[src/rtl/pcieifc_fifo_pkg.sv]
// Shared helpers for the multi-channel FIFO controller: width math and
// the packed per-channel count layout.
package pcieifc_fifo_pkg;

  function automatic int clog2(input int n);
    int r;
    r = 0;
    while ((1 << r) < n) r++;
    return r;
  endfunction

  // Pointers carry one extra bit so full and empty stay distinguishable.
  function automatic int ptr_w(input int aw);
    return aw + 1;
  endfunction

  function automatic int count_lsb(input int ch, input int aw);
    return ch * ptr_w(aw);
  endfunction

endpackage

[src/rtl/pcieifc_fifo_ch_ctrl.sv]
// One channel's pointers, fill count, registered flags and sticky errors.
// Acceptance decisions are made by the parent; this block only tracks state.
module pcieifc_fifo_ch_ctrl
  import pcieifc_fifo_pkg::*;
#(
  parameter int ADDR_WIDTH = 5,
  parameter int AFULL_TH   = 28,
  parameter int AEMPTY_TH  = 2
) (
  input  logic                  clk,
  input  logic                  rst,
  input  logic                  clr,
  input  logic                  err_clr,
  input  logic                  wacc_i,
  input  logic                  racc_i,
  input  logic                  winc_miss,
  input  logic                  rinc_miss,
  output logic [ADDR_WIDTH-1:0] wadr,
  output logic [ADDR_WIDTH-1:0] radr,
  output logic [ADDR_WIDTH:0]   count,
  output logic                  full,
  output logic                  empty,
  output logic                  afull,
  output logic                  aempty,
  output logic                  ovf_err,
  output logic                  udf_err
);

  localparam int PTR_W = ptr_w(ADDR_WIDTH);

  logic [PTR_W-1:0] wptr;
  logic [PTR_W-1:0] rptr;
  logic [PTR_W-1:0] cnt_nxt;

  always_comb begin
    cnt_nxt = count;
    if (wacc_i && !racc_i)
      cnt_nxt = count + PTR_W'(1);
    else if (racc_i && !wacc_i)
      cnt_nxt = count - PTR_W'(1);
  end

  // Flags are derived from the next count so they line up with count itself.
  always_ff @(posedge clk) begin
    if (rst || clr) begin
      wptr   <= '0;
      rptr   <= '0;
      count  <= '0;
      full   <= 1'b0;
      empty  <= 1'b1;
      afull  <= 1'b0;
      aempty <= 1'b1;
    end else begin
      if (wacc_i) wptr <= wptr + PTR_W'(1);
      if (racc_i) rptr <= rptr + PTR_W'(1);
      count  <= cnt_nxt;
      full   <= (cnt_nxt == PTR_W'(1 << ADDR_WIDTH));
      empty  <= (cnt_nxt == '0);
      afull  <= (cnt_nxt >= PTR_W'(AFULL_TH));
      aempty <= (cnt_nxt <= PTR_W'(AEMPTY_TH));
    end
  end

  // A new error in the same cycle as err_clr wins.
  always_ff @(posedge clk) begin
    if (rst) begin
      ovf_err <= 1'b0;
      udf_err <= 1'b0;
    end else begin
      ovf_err <= winc_miss | (ovf_err & ~err_clr);
      udf_err <= rinc_miss | (udf_err & ~err_clr);
    end
  end

  assign wadr = wptr[ADDR_WIDTH-1:0];
  assign radr = rptr[ADDR_WIDTH-1:0];

endmodule

[src/rtl/pcieifc_mc_sync_fifo_ctrl.sv]
// Multi-channel single-clock FIFO controller over one shared dual-port SRAM.
// Top level decodes channels, muxes SRAM addresses and aligns read data.
module pcieifc_mc_sync_fifo_ctrl
  import pcieifc_fifo_pkg::*;
#(
  parameter int DATA_WIDTH = 32,
  parameter int ADDR_WIDTH = 5,
  parameter int NUM_CH     = 4,
  parameter int CH_W       = clog2(NUM_CH),
  parameter int AFULL_TH   = 28,
  parameter int AEMPTY_TH  = 2
) (
  input  logic                              clk,
  input  logic                              rst,
  input  logic [NUM_CH-1:0]                 clr,
  input  logic                              winc,
  input  logic [CH_W-1:0]                   wch,
  input  logic [DATA_WIDTH-1:0]             wdata,
  input  logic                              rinc,
  input  logic [CH_W-1:0]                   rch,
  output logic [DATA_WIDTH-1:0]             rdata,
  output logic                              rvalid,
  output logic [NUM_CH-1:0]                 full,
  output logic [NUM_CH-1:0]                 empty,
  output logic [NUM_CH-1:0]                 afull,
  output logic [NUM_CH-1:0]                 aempty,
  output logic [NUM_CH*(ADDR_WIDTH+1)-1:0]  count,
  output logic [NUM_CH-1:0]                 ovf_err,
  output logic [NUM_CH-1:0]                 udf_err,
  input  logic                              err_clr,
  output logic [CH_W+ADDR_WIDTH-1:0]        waddr,
  output logic                              wcen,
  output logic [DATA_WIDTH-1:0]             wdin,
  output logic [CH_W+ADDR_WIDTH-1:0]        raddr,
  output logic                              rcen,
  input  logic [DATA_WIDTH-1:0]             rdout
);

  localparam int PTR_W = ptr_w(ADDR_WIDTH);

  logic [ADDR_WIDTH-1:0] wadr_a [NUM_CH];
  logic [ADDR_WIDTH-1:0] radr_a [NUM_CH];
  logic                  wacc;
  logic                  racc;
  logic                  vld_p1;

  // Acceptance uses registered flags only; no same-cycle write-to-read bypass.
  assign wacc = winc & ~rst & ~full[wch]  & ~clr[wch];
  assign racc = rinc & ~rst & ~empty[rch] & ~clr[rch];

  assign wcen  = wacc;
  assign waddr = {wch, wadr_a[wch]};
  assign wdin  = wdata;
  assign rcen  = racc;
  assign raddr = {rch, radr_a[rch]};

  for (genvar i = 0; i < NUM_CH; i++) begin : g_ch
    logic wsel;
    logic rsel;
    assign wsel = (wch == CH_W'(i));
    assign rsel = (rch == CH_W'(i));

    pcieifc_fifo_ch_ctrl #(
      .ADDR_WIDTH (ADDR_WIDTH),
      .AFULL_TH   (AFULL_TH),
      .AEMPTY_TH  (AEMPTY_TH)
    ) u_ch (
      .clk       (clk),
      .rst       (rst),
      .clr       (clr[i]),
      .err_clr   (err_clr),
      .wacc_i    (wacc & wsel),
      .racc_i    (racc & rsel),
      .winc_miss (winc & ~rst & wsel & full[i]  & ~clr[i]),
      .rinc_miss (rinc & ~rst & rsel & empty[i] & ~clr[i]),
      .wadr      (wadr_a[i]),
      .radr      (radr_a[i]),
      .count     (count[count_lsb(i, ADDR_WIDTH) +: PTR_W]),
      .full      (full[i]),
      .empty     (empty[i]),
      .afull     (afull[i]),
      .aempty    (aempty[i]),
      .ovf_err   (ovf_err[i]),
      .udf_err   (udf_err[i])
    );
  end

  // Stage p1: SRAM returns data one cycle after rcen.
  always_ff @(posedge clk) begin
    if (rst) vld_p1 <= 1'b0;
    else     vld_p1 <= racc;
  end

  assign rvalid = vld_p1;
  assign rdata  = vld_p1 ? rdout : '0;

endmodule
[config.mk]
export PLATFORM = asap7
export DESIGN_NAME = pcieifc_mc_sync_fifo_ctrl
export DESIGN_NICKNAME = d
export VERILOG_FILES = /design/src/rtl/pcieifc_fifo_pkg.sv /design/src/rtl/pcieifc_fifo_ch_ctrl.sv /design/src/rtl/pcieifc_mc_sync_fifo_ctrl.sv
export SDC_FILE = /design/constraint.sdc
export NUM_CORES = 1
export LEC_CHECK = 0
export ABC_CLOCK_PERIOD_IN_PS = 370
export BUFFER_PORTS_ARGS = -buffer_cell BUFx2_ASAP7_75t_R
export CORE_UTILIZATION = 53
export CORNER = BC
export CTS_BUF_LIST = BUFx16f_ASAP7_75t_R
export DETAILED_ROUTE_END_ITERATION = 8
export GPL_TIMING_DRIVEN = 1
export PLACE_DENSITY = 0.8
export SYNTH_ARGS = -nofsm -noshare
export SYNTH_HDL_FRONTEND = slang
export SYNTH_SLANG_ARGS = --single-unit
[constraint.sdc]
# times in ps, capacitances in fF
create_clock -name clk -period 370 [get_ports clk]
set_clock_uncertainty 10 [all_clocks]
set_input_delay 74 -clock clk [delete_from_list [all_inputs] [get_ports clk]]
set_output_delay 74 -clock clk [all_outputs]
set_load 5 [all_outputs]
# --- Word level (Yosys, flattened, before mapping) ---
# Cells that the tools add are included.
word_totals:
  word_cells: 190
  ff_bits: 97
  inputBits: 77
op_classes:
  n_eq_ne: 10
  mux: 23
  addsub: 16
  order_cmp: 12
  bitwise_logic: 66
  reduce_logical: 26
op_table:
  columns: ["operator", "count"]
  rows:
  - ["6-bit by 1-bit adder with 6-bit output (second input constant)", 12]
  - ["6-bit 2-to-1 mux", 8]
  - ["1-bit bitwise AND", 46]
  - ["32-bit 2-to-1 mux", 1]
  - ["6-bit == test (second input constant)", 4]
  - ["6-bit by 5-bit >= comparator with 1-bit output (second input constant)", 4]
  - ["6-bit by 2-bit less-or-equal comparator with 1-bit output (second input constant)", 4]
  - ["6-bit zero test", 4]
  - ["6-bit by 1-bit subtractor with 6-bit output (second input constant)", 4]
  - ["5-bit binary-select mux with 2-bit select", 2]
  - ["5-bit 2-to-1 mux", 4]
  - ["1-bit NOT", 10]
  - ["1-bit binary-select mux with 2-bit select", 4]
  - ["2-bit == test (second input constant)", 4]
  - ["1-bit logical AND", 8]
  - ["1-bit zero test", 8]
  - ["1-bit bitwise OR", 8]
  - ["3-bit >= comparator (second input constant)", 2]
  - ["2-bit by 3-bit < comparator with 1-bit output (second input constant)", 2]
  - ["2-bit NOT with 3-bit output", 2]
  - ["2-bit by 1-bit == test with 1-bit output (second input constant)", 2]
  - ["2-bit zero test", 2]
  - ["1-bit logical OR", 4]
  - ["1-bit 2-to-1 mux", 4]

# --- Logic depth before layout (Yosys ltp) ---
# Gate-level depths: netlist of run 1.
logic_depth:
  word_depth: 11
  ltp_mapped: 11

# --- Hierarchy ---
# A second synthesis of run 1 with hierarchy kept.
hier_totals:
  hier_cells: 730
  area_unflattened_um2: 83.368
modules_own_cells:
  columns: ["mod", "area_per_inst_um2", "cells_each", "seq_area_each_um2", "instances"]
  rows:
  - ["pcieifc_fifo_ch_ctrl", 16.607, 134, 6.415, 4]
  - ["pcieifc_mc_sync_fifo_ctrl", 16.942, 194, 0.292, 1]

# --- Worst setup path after synthesis of run 1 ---
# No wires, ideal clock.
synth_path:
  path_type: "in2reg"
  startpoint: "input rch[1]"
  endpoint: "register g_ch[0].u_ch.aempty"
  arrival_time_ps: 271.2
  required_ps: 345.0
  path_buffers: 3
  slack_ps: 73.8
  path_stages: 11
  setup_time_ps: 15.0
  path_cell_list: "BUFx6f -> INVx4 -> AND3x2 -> OR3x1 -> BUFx6f -> BUFx6f -> OR5x1 -> OA21x2 -> XNOR2x2 -> AND4x1 -> OA22x2"
synth_via:
  elab_chain_len: 10
  elab_cells_between_ends: 16
synth_lines:
  columns: ["item", "line_no", "source"]
  rows:
  - ["start: declaration", "pcieifc_mc_sync_fifo_ctrl.sv:20", "input logic [CH_W-1:0] rch,"]
  - ["1-bit binary-select mux with 2-bit select", "pcieifc_mc_sync_fifo_ctrl.sv:49", "assign racc = rinc & ~rst & ~empty[rch] & ~clr[rch];"]
  - ["1-bit 2-to-1 mux (implied by the code)", "pcieifc_mc_sync_fifo_ctrl.sv:49", null]
  - ["1-bit NOT", "pcieifc_mc_sync_fifo_ctrl.sv:49", null]
  - ["1-bit bitwise AND (2 in a row)", "pcieifc_mc_sync_fifo_ctrl.sv:49", null]
  - ["1-bit bitwise AND *", "pcieifc_mc_sync_fifo_ctrl.sv:73", ".racc_i (racc & rsel),"]
  - ["1-bit logical AND or 1-bit zero test (tied branches)", "pcieifc_fifo_ch_ctrl.sv:39, pcieifc_fifo_ch_ctrl.sv:37", null]
  - ["6-bit 2-to-1 mux or 1-bit logical AND (tied branches)", "pcieifc_fifo_ch_ctrl.sv:39, pcieifc_fifo_ch_ctrl.sv:37", null]
  - ["6-bit 2-to-1 mux *", "pcieifc_fifo_ch_ctrl.sv:37", "if (wacc_i && !racc_i)"]
  - ["6-bit by 2-bit less-or-equal comparator with 1-bit output *", "pcieifc_fifo_ch_ctrl.sv:60", "aempty <= (cnt_nxt <= PTR_W'(AEMPTY_TH));"]
  - ["end signal: assignment", "pcieifc_fifo_ch_ctrl.sv:60", null]
  - ["end: declaration", "pcieifc_fifo_ch_ctrl.sv:24", "output logic aempty,"]
# Mark *: on every way between the ends. The rest lies on a longest branch, timed or not. The select of a mux whose other input is x is not followed.
# A chain may end at the register's enable or synchronous reset.

# --- Worst setup path after layout of run 1 ---
layout_path:
  startpoint: "input rch[0]"
  endpoint: "output rcen"
layout_via:
  elab_chain_len: 5
  elab_cells_between_ends: 8
layout_lines:
  columns: ["item", "line_no", "source"]
  rows:
  - ["1-bit binary-select mux with 2-bit select", "pcieifc_mc_sync_fifo_ctrl.sv:49", null]
  - ["1-bit 2-to-1 mux (implied by the code)", "pcieifc_mc_sync_fifo_ctrl.sv:49", null]
  - ["1-bit NOT", "pcieifc_mc_sync_fifo_ctrl.sv:49", null]
  - ["1-bit bitwise AND", "pcieifc_mc_sync_fifo_ctrl.sv:49", null]
  - ["1-bit bitwise AND *", "pcieifc_mc_sync_fifo_ctrl.sv:49", null]
  - ["end: declaration", "pcieifc_mc_sync_fifo_ctrl.sv:35", "output logic rcen,"]
# Marked as above.

==> impl_results.md, run 1 <==
- Syn nets: 760
- Asr flop ratio synth: 0
- Max Cap Viol: 0
- Setup Buffers After CTS: 0
- Syn Std Cell Area: 80.74 sq um
- Pre-CTS setup slack: 21.79 ps
- H-tree depth: 3
- Wl on M2: 620 microns
- Vias in the first global route: 5540
- Post-CTS resize count: 0
- Max Slew Vio Count: 0
- Clk Latency, worst-skew pair: 38 ps
- CTS Buffer Depth: 2
- Port-buffer cells: 141
- Worst Min Path Start: g_ch[2].u_ch.ovf_err$_SDFF_PP0_
- Die X-Extent: 14.34 microns
- First-pass GRT wire length: 2.668 mm
- Status: finished, final reports clean
- Largest net degree at the start of global routing: 34
- DRC violations left: 0
- Total GRT Usage: 0.09930
- DRT Wirelength: 1.711 mm
- Crit start category: input port
- Most common cell after layout, fill and taps aside: BUFx2
- Number of diodes: 0
- Worst-Margin Slew: 133.0 ps
- Placed Area: 87.38 sq um
- Root Buffer: BUFx16f
- Area share of the largest cell type after synthesis: 0.3214
- FF+latch count, synth: 89
- RSZ-0062 raised after global routing: false
- Critical path type: input port to output pin
- Tcrit/Tclk final: 0.9248
- Layout cell share with drive strength beyond 1: 0.4484
- M4 WL: 212 microns
- Post-DRT Antenna Nets: 0
- Synth top area cells: DFFHQNx1, AND2x2, BUFx2, XNOR2x2, AO21x1
- Worst ir drop on vdd: 0.002878 V
- Placer congestion estimate: 0.5953
- Filler cells: 769
- Core Rows: 45
- Worst Hold Class: flop to flop
- Post-synth top flop: DFFHQNx1
- Final Cell Area: 90.59 sq um
- Iteration-0 DRC Markers: 130
- GRT Residual Overflow: 0
- Synthesis Warnings: 1
- Rel. slew slack: 0.5843
- Worst r2r src: g_ch[2].u_ch.empty$_SDFF_PP1_
- Cell taking the most area after synthesis: DFFHQNx1
- Crit path time final: 342.2 ps
- Die area: 205.7 sq um
- Pleak: 62.18 nW
- Post-layout net count: 830
- Dpl hpwl: 1.368 mm
- Placed Cells: 832
- Core ar.: 149.6 sq um
- Crit Path Max Fanout: 14
- Post-synthesis sequential area ratio: 0.3214
- Crit end category: output pin
- Mean Syn Cell Area: 0.1182 sq um
- Yosys cell types: 42
- Layout Cells excl Fill: 846
- Die height: 14.34 microns
- Setup ws final: 27.81 ps
- Vias: 5808
- Initial Util: 0.5398
- Synthesized instance count: 683
- Setup_tns: 0 ps
- DR WL M3: 807 microns
- Clock transition at path regs: 9 ps
- TritonCTS buffer count: 9
- Drt pass-1 iters: 4
- CP required: 286 ps
- Commonest non-fill, non-tap cells in the layout: BUFx2, DFFHQNx1, INVx1
- Area delta synth->final: 12.19%
- Vias per inst: 6.865
- Routed len/inst: 2.022 microns
- Io pins: 206
- Critical Path AT: 258 ps
- F_max: 2.922 GHz
- Critical path origin: rch[0]
- R2R Setup Slk: 90 ps
- Setup-failing EPs final: 0
- Critical R2R Capture: g_ch[0].u_ch.aempty$_SDFF_PP1_
- Hold Vio Cnt, Final: 0
- Post-cts hold buffer count: 0
- TritonCTS clock tree: built
- Worst hold stages: 2
- Clock Sinks: 89
- Hold EP: g_ch[2].u_ch.ovf_err$_SDFF_PP0_
- FF-to-FF path depth: 9
- Power Density: 9223 nW/um^2
[synth_stat cells (3+ instances only)]
| cell | instances |
|---|---|
| INVx1 | 79 |
| DFFHQNx1 | 89 |
| AO21x1 | 49 |
| BUFx6f | 6 |
| XOR2x2 | 5 |
| OR2x2 | 24 |
| BUFx2 | 82 |
| OR3x1 | 32 |
| AND5x1 | 5 |
| NAND2x1 | 35 |
| XNOR2x2 | 30 |
| AND3x2 | 4 |
| OA22x2 | 3 |
| AO32x1 | 7 |
| OAI21x1 | 18 |
| AND2x2 | 75 |
| AND4x1 | 5 |
| AO221x1 | 4 |
| OA21x2 | 8 |
| OR4x1 | 5 |
| OA211x2 | 15 |
| OR5x1 | 5 |
| AND5x2 | 3 |
| AND3x1 | 42 |
| NOR2x1 | 29 |
[where the power goes]
group / total [mW] / switching [mW] / internal [mW]
registers: 0.370 / 0.00177 / 0.368
clock network: 0.374 / 0.149 / 0.226
logic: 0.0913 / 0.0541 / 0.0371
total: 0.835 / 0.204 / 0.631
[layer usage]
metal	share of wire	up-vias	track usage
M7	0	-	0
M6	0	0	0.0006196
M5	0.041	4	0.03788
M4	0.12	111	0.03464
M3	0.47	388	0.1998
M2	0.36	2975	0.2113
M1	-	2330	-
[cells by family after synthesis]
group                     Yosys count  share of synthesized area
DFF                                89                     0.3214
and+or+nand+nor                   273                     0.3178
buffers and inverters             168                     0.1287
AOI/OAI and AO/OA                 116                     0.1582
xor gates and xnor gates           37                    0.07385
[registers in the layout, summed over array words and instances, names as in the netlist]
signal and flops:
g_ch.u_ch.full 4, rvalid 1, g_ch.u_ch.empty 4, g_ch.u_ch.wptr 20
g_ch.u_ch.rptr 20, g_ch.u_ch.udf_err 4, g_ch.u_ch.afull 4, g_ch.u_ch.ovf_err 4
g_ch.u_ch.count 24, g_ch.u_ch.aempty 4
[critical path: stages]
cell and delay [ps]:
BUFx2 23, INVx1 13, AND3x1 19, OR3x1 39
BUFx6f 24, AO21x1 22, AOI211x1 15, BUFx2 23
[how the worst max path moves through the flow]
| stage | to | slack [ps] | depth (start not counted) |
|---|---|---|---|
| detailed placement | g_ch[0].u_ch.aempty$_SDFF_PP1_ | 22 | 10 |
| global placement | g_ch[0].u_ch.aempty$_SDFF_PP1_ | 25 | 10 |
| floorplan | g_ch[0].u_ch.aempty$_SDFF_PP1_ | 74 | 11 |
| finish | rcen | 28 | 8 |
| global route | rcen | 22 | 8 |
| CTS | rcen | 32 | 8 |
[metrics by stage]
stage                     utilization  power [mW]  hold WS [ps]
after detailed placement       0.5841      0.4704         35.06
final                          0.6056      0.8355         35.03
after CTS                      0.6056      0.8371         35.40
after global routing           0.6056      0.8511         37.34
after floorplan                     -      0.4684         32.45
after global placement         0.5841      0.4698         33.20
[area by class of cell]
type	instances	area, sq um	share of cell area
Multi-Input combinational cell	426	44.40	0.4901
Sequential cell	89	25.95	0.2865
Timing Repair Buffer	147	10.86	0.1199
Inverter	80	3.543	0.03911
Clock buffer	9	2.887	0.03187
Tap cell	90	2.624	0.02897
Clock inverter	5	0.3208	0.003541
(Power assumes the default switching activity.)
==> inputs of run 2 (changes only) <==
--- a/config.mk
+++ b/config.mk
@@ -7,12 +7,13 @@
 export LEC_CHECK = 0
 export ABC_CLOCK_PERIOD_IN_PS = 370
 export BUFFER_PORTS_ARGS = -buffer_cell BUFx2_ASAP7_75t_R
-export CORE_UTILIZATION = 53
+export CAP_MARGIN = 30
+export CORE_UTILIZATION = 30
 export CORNER = BC
 export CTS_BUF_LIST = BUFx16f_ASAP7_75t_R
 export DETAILED_ROUTE_END_ITERATION = 8
 export GPL_TIMING_DRIVEN = 1
-export PLACE_DENSITY = 0.8
+export PLACE_DENSITY = 0.61
 export SYNTH_ARGS = -nofsm -noshare
 export SYNTH_HDL_FRONTEND = slang
 export SYNTH_SLANG_ARGS = --single-unit
==> run 2 against run 1 <==
Compared with the run above: register-to-register slack better by 18 ps; via count fell by 1.2%; non-clock buffer count increased by 1; routed wire length up 0.94%; die area is 65% higher; sequential power is essentially flat; critical path type unchanged.
==> impl_results.md, run 2 (synthesized netlist as in run 1, its figures left out) <==
- Critical R2R Capture: g_ch[0].u_ch.aempty$_SDFF_PP1_
- Routed len/inst: 1.967 microns
- FF-to-FF path depth: 7
- Worst Hold Class: flop to flop
- Core Rows: 60
- Die area: 338.7 sq um
- Commonest non-fill, non-tap cells in the layout: BUFx2, DFFHQNx1, INVx1
- Io pins: 206
- Tcrit/Tclk final: 0.8969
- Area delta synth->final: 13.42%
- CP required: 286 ps
- Critical path type: input port to output pin
- Hold Vio Cnt, Final: 0
- Core ar.: 265.1 sq um
- Max Slew Vio Count: 0
- Vias in the first global route: 5170
- CTS Buffer Depth: 2
- Initial Util: 0.3046
- Placed Cells: 863
- Worst ir drop on vdd: 0.004059 V
- Power Density: 9114 nW/um^2
- DRC violations left: 0
- DR WL M3: 756 microns
- Iteration-0 DRC Markers: 138
- TritonCTS clock tree: built
- Worst Min Path Start: g_ch[2].u_ch.ovf_err$_SDFF_PP0_
- DRT Wirelength: 1.727 mm
- First-pass GRT wire length: 2.649 mm
- Critical Path Max Stage Delay: 30 ps
- Worst hold stages: 2
- H-tree depth: 3
- Worst-Margin Slew: 143.0 ps
- Setup-failing EPs final: 0
- Crit Path Max Fanout: 14
- Placer congestion estimate: 0.5426
- Clk Latency, worst-skew pair: 40 ps
- Critical path's top delay family: buffers and inverters
- M4 WL: 186 microns
- Post-layout net count: 831
- Status: finished, final reports clean
- Largest net degree at the start of global routing: 34
- Largest register FFs: 24
- RSZ-0062 raised after global routing: false
- Pleak: 62.24 nW
- Crit start category: input port
- Crit path max-delay cell type: OR3x1
- Clock transition at path regs: 9 ps
- Largest regs: g_ch.u_ch.count x24, g_ch.u_ch.rptr x20, g_ch.u_ch.wptr x20
- Critical Path AT: 248 ps
- Die height: 18.41 microns
- Die X-Extent: 18.41 microns
- Max Cap Viol: 0
- Root Buffer: BUFx16f
- Total GRT Usage: 0.06061
- Post-cts hold buffer count: 0
- Layout cell share with drive strength beyond 1: 0.4485
- Buf/Inv on CP: 4
- Cell Chain, Critical Path: BUFx2 -> INVx1 -> AND3x1 -> OR3x1 -> BUFx3 -> AO21x1 -> AOI211x1 -> BUFx2
- TritonCTS buffer count: 9
- GRT Residual Overflow: 0
- Rel. slew slack: 0.5531
- Crit end category: output pin
- Post-CTS resize count: 0
- Most numerous cell on the critical path: BUFx2
- Biggest register: g_ch.u_ch.count
- Clock Sinks: 89
- Crit path time final: 331.8 ps
- Worst r2r src: g_ch[0].u_ch.full$_SDFF_PP0_
- Worst hold margin: 34.33 ps
- Setup_tns: 0 ps
- Post-DRT Antenna Nets: 0
- R2R Setup Slk: 108 ps
- Drt pass-1 iters: 4
- Dpl hpwl: 1.400 mm
- Vias: 5738
- Layout Cells excl Fill: 878
- Final Power: 0.8346 mW
- Hold EP: g_ch[2].u_ch.ovf_err$_SDFF_PP0_
- Vias per inst: 6.535
- F_max: 3.014 GHz
- Port-buffer cells: 141
- Wl on M2: 728 microns
- Most common cell after layout, fill and taps aside: BUFx2
- Number of diodes: 0
- Setup Buffers After CTS: 0
run 2: cell types whose count changed in the layout (fill, tap and decap cells not counted), sizes merged:
cell,previous run,this run
BUF,156,157
INV,85,86
run 2: metrics by stage:
stage	utilization	setup WS, ps	area (sq um)
6_report	0.3455	38.16	91.58
5_1_grt	0.3455	27.88	91.58
4_1_cts	0.3455	36.81	91.58
3_5_place_dp	0.3333	32.77	88.34
3_3_place_gp	0.3333	35.01	88.34
2_1_floorplan	-	73.80	80.74
run 2: worst register-to-register path: stages (launching register included):
cell	delay [ps]
DFFHQNx1	42
AO221x1	42
AND2x2	29
OR3x1	33
OA33x2	31
XNOR2x2	26
AND4x1	25
OA22x2	17
run 2: how the worst max path moves through the flow:
| stage | start | end | depth (start not counted) | slack [ps] |
|---|---|---|---|---|
| global placement | wch[0] | g_ch[0].u_ch.aempty$_SDFF_PP1_ | 9 | 35 |
| CTS | rch[0] | rcen | 8 | 37 |
| finish | rch[0] | rcen | 8 | 38 |
| floorplan | rch[1] | g_ch[0].u_ch.aempty$_SDFF_PP1_ | 11 | 74 |
| detailed placement | wch[0] | g_ch[0].u_ch.aempty$_SDFF_PP1_ | 9 | 33 |
| global route | rch[0] | rcen | 8 | 28 |
run 2: metal layers:
layer / vias up / share of wire / GRT usage
M1: 2333 / - / -
M2: 2963 / 0.42 / 0.1470
M3: 316 / 0.44 / 0.1089
M4: 112 / 0.11 / 0.02530
M5: 14 / 0.032 / 0.01679
M6: 0 / 0.00058 / 0.001086
M7: - / 0 / 0
run 2: cell type report:
| class | count | area, sq um |
|---|---|---|
| sequential | 89 | 25.95 |
| multi-input combinational | 426 | 44.40 |
| inverter | 80 | 3.543 |
| fill | 1330 | 173.5 |
| clock buffer | 9 | 2.887 |
| tap | 120 | 3.499 |
| timing repair buffer | 148 | 10.95 |
| clock inverter | 6 | 0.3499 |
run 2: power breakdown:
part / total, mW / switching [mW] / internal (mW)
Clock: 0.374 / 0.148 / 0.226
Combinational: 0.0913 / 0.0539 / 0.0374
Sequential: 0.370 / 0.00177 / 0.368
==> inputs of run 3 (changes only) <==
--- a/config.mk
+++ b/config.mk
@@ -8,12 +8,14 @@
 export ABC_CLOCK_PERIOD_IN_PS = 370
 export BUFFER_PORTS_ARGS = -buffer_cell BUFx2_ASAP7_75t_R
 export CAP_MARGIN = 30
+export CELL_PAD_IN_SITES_DETAIL_PLACEMENT = 0
+export CELL_PAD_IN_SITES_GLOBAL_PLACEMENT = 1
 export CORE_UTILIZATION = 30
 export CORNER = BC
 export CTS_BUF_LIST = BUFx16f_ASAP7_75t_R
 export DETAILED_ROUTE_END_ITERATION = 8
 export GPL_TIMING_DRIVEN = 1
-export PLACE_DENSITY = 0.61
+export PLACE_DENSITY = 0.74
 export SYNTH_ARGS = -nofsm -noshare
 export SYNTH_HDL_FRONTEND = slang
 export SYNTH_SLANG_ARGS = --single-unit
==> run 3 against run 2 <==
Compared with the run above: clock power rose by 3%; sequential power barely moved; largest cell class unchanged; combinational power barely moved; cell count fell by 0.23%; sequential share of layout area barely moved; highest routed layer unchanged; maximum frequency rose by 0.21%; routed wire length rose by 1.2%; total power rose by 1.2%; clock-buffer cell count did not move; first-iteration DRC count fell by 31%; die area did not move.
==> impl_results.md, run 3 (synthesized netlist as in run 1, its figures left out) <==
- Crit start category: input port
- Initial Util: 0.3046
- Post-cts hold buffer count: 0
- Internal power: 0.6335 mW
- Largest register FFs: 24
- Worst hold margin: 34.09 ps
- Placed Cells: 861
- Routed len/inst: 1.994 microns
- Commonest non-fill, non-tap cells in the layout: BUFx2, DFFHQNx1, INVx1
- FF-to-FF path depth: 8
- RSZ-0062 raised after global routing: false
- Post-layout net count: 829
- Critical R2R Capture: g_ch[0].u_ch.aempty$_SDFF_PP1_
- Crit path max-delay cell type: OR3x1
- Seq pwr share: 0.438
- Worst Min Path Start: g_ch[2].u_ch.ovf_err$_SDFF_PP0_
- Final core occ: 0.3452
- Crit path time final: 331.1 ps
- Clock Sinks: 89
- Placer congestion estimate: 0.5499
- Setup Buffers After CTS: 0
- Worst ir drop on vdd: 0.004388 V
- Power Density: 9231 nW/um^2
- Worst hold stages: 2
- Critical Path Max Stage Delay: 45 ps
- Core ar.: 265.1 sq um
- Most numerous cell on the critical path: BUFx2
- Post-DRT Antenna Nets: 0
- Vias per inst: 6.553
- Die area: 338.7 sq um
- Iteration-0 DRC Markers: 95
- Vias in the first global route: 5179
- Combinational share of power: 0.108
- Post-CTS resize count: 0
- Worst-Margin Slew: 138.5 ps
- Io pins: 206
- Crit Path Max Fanout: 14
- P_sw: 0.2111 mW
- Core Rows: 60
- Switching share of power: 0.2499
- GRT Residual Overflow: 0
- Clock transition at path regs: 9 ps
- CTS Buffer Depth: 2
- Max Cap Viol: 0
- TritonCTS clock tree: built
- Filler cells: 1301
- Critical Path AT: 247 ps
- Die height: 18.41 microns
- TritonCTS buffer count: 9
- Worst Hold Class: flop to flop
- Die X-Extent: 18.41 microns
- DRT Wirelength: 1.747 mm
- Worst r2r src: g_ch[2].u_ch.empty$_SDFF_PP1_
- Setup-failing EPs final: 0
- Status: finished, final reports clean
- M4 WL: 177 microns
- Number of diodes: 0
- Drt pass-1 iters: 4
- Pleak: 62.23 nW
- Layout cell share with drive strength beyond 1: 0.4484
- Max Slew Vio Count: 0
- Largest regs: g_ch.u_ch.count x24, g_ch.u_ch.rptr x20, g_ch.u_ch.wptr x20
- Setup ws final: 38.87 ps
- F_max: 3.020 GHz
- Rel. slew slack: 0.5671
- Dpl hpwl: 1.398 mm
- Vias: 5740
- Cell Chain, Critical Path: BUFx2 -> INVx1 -> AND3x1 -> OR3x1 -> AO21x1 -> AOI211x1 -> BUFx2
- Pre-CTS setup slack: 26.38 ps
- Clk Latency, worst-skew pair: 38 ps
- Largest net degree at the start of global routing: 34
- Root Buffer: BUFx16f
- Wl on M2: 767 microns
- Total GRT Usage: 0.06131
- Setup_tns: 0 ps
- DR WL M3: 752 microns
- Tcrit/Tclk final: 0.8949
- Critical path type: input port to output pin
- H-tree depth: 3
- Layout Cells excl Fill: 876
- Crit end category: output pin
- First-pass GRT wire length: 2.680 mm
- R2R Setup Slk: 95 ps
- Biggest register: g_ch.u_ch.count
- CP required: 286 ps
- Hold EP: g_ch[2].u_ch.ovf_err$_SDFF_PP0_
- Most common cell after layout, fill and taps aside: BUFx2
- Port-buffer cells: 141
- Area delta synth->final: 13.33%
- Hold Vio Cnt, Final: 0
- DRC violations left: 0
- Clock power share: 0.455
-- run 3: changes by cell type in the layout (fill, tap and decap cells not counted), sizes merged --
cell and change:
BUF -2
-- run 3: through the flow --
step	cell area (sq um)	total power, mW
floorplan	80.74	0.4684
global placement	88.17	0.4709
detailed placement	88.17	0.4709
CTS	91.50	0.8505
global route	91.50	0.8647
finish	91.50	0.8447
-- run 3: worst max-delay path, delay by kind of cell --
kind / cells / cell delay, ps
AOI/OAI and AO/OA: 2 / 43
buffers and inverters: 3 / 59
and+or+nand+nor: 2 / 65
-- run 3: how the worst max path moves through the flow --
stage	slack, ps	from	cells past startpoint	end
floorplan	74	rch[1]	11	g_ch[0].u_ch.aempty$_SDFF_PP1_
global placement	29	rch[0]	9	g_ch[0].u_ch.aempty$_SDFF_PP1_
detailed placement	26	rch[0]	10	g_ch[1].u_ch.full$_SDFF_PP0_
CTS	39	rch[0]	7	rcen
global route	30	rch[0]	7	rcen
finish	39	rch[0]	7	rcen
-- run 3: layer usage --
layer / share of wire / global-route usage
M3: 0.43 / 0.1104
M2: 0.44 / 0.1499
M5: 0.027 / 0.01667
M7: 0 / 0
M6: 0.00057 / 0.0009053
M4: 0.10 / 0.02450
-- run 3: power groups by stage --
| stage | Clock (mW) | Sequential (mW) | Combinational [mW] |
|---|---|---|---|
| 3_3_place_gp | 0 | 0.380 | 0.0913 |
| 5_1_grt | 0.401 | 0.369 | 0.0952 |
| 2_1_floorplan | 0 | 0.379 | 0.0895 |
| 3_5_place_dp | 0 | 0.380 | 0.0914 |
| 6_report | 0.384 | 0.370 | 0.0910 |
| 4_1_cts | 0.389 | 0.370 | 0.0917 |
-- run 3: cell type report --
class	count	area, sq um	area share
clock buffer	9	2.887	0.03155
timing repair buffer	146	10.77	0.1177
multi-input combinational	426	44.40	0.4852
inverter	80	3.543	0.03872
clock inverter	6	0.4520	0.004939
tap	120	3.499	0.03824
sequential	89	25.95	0.2836
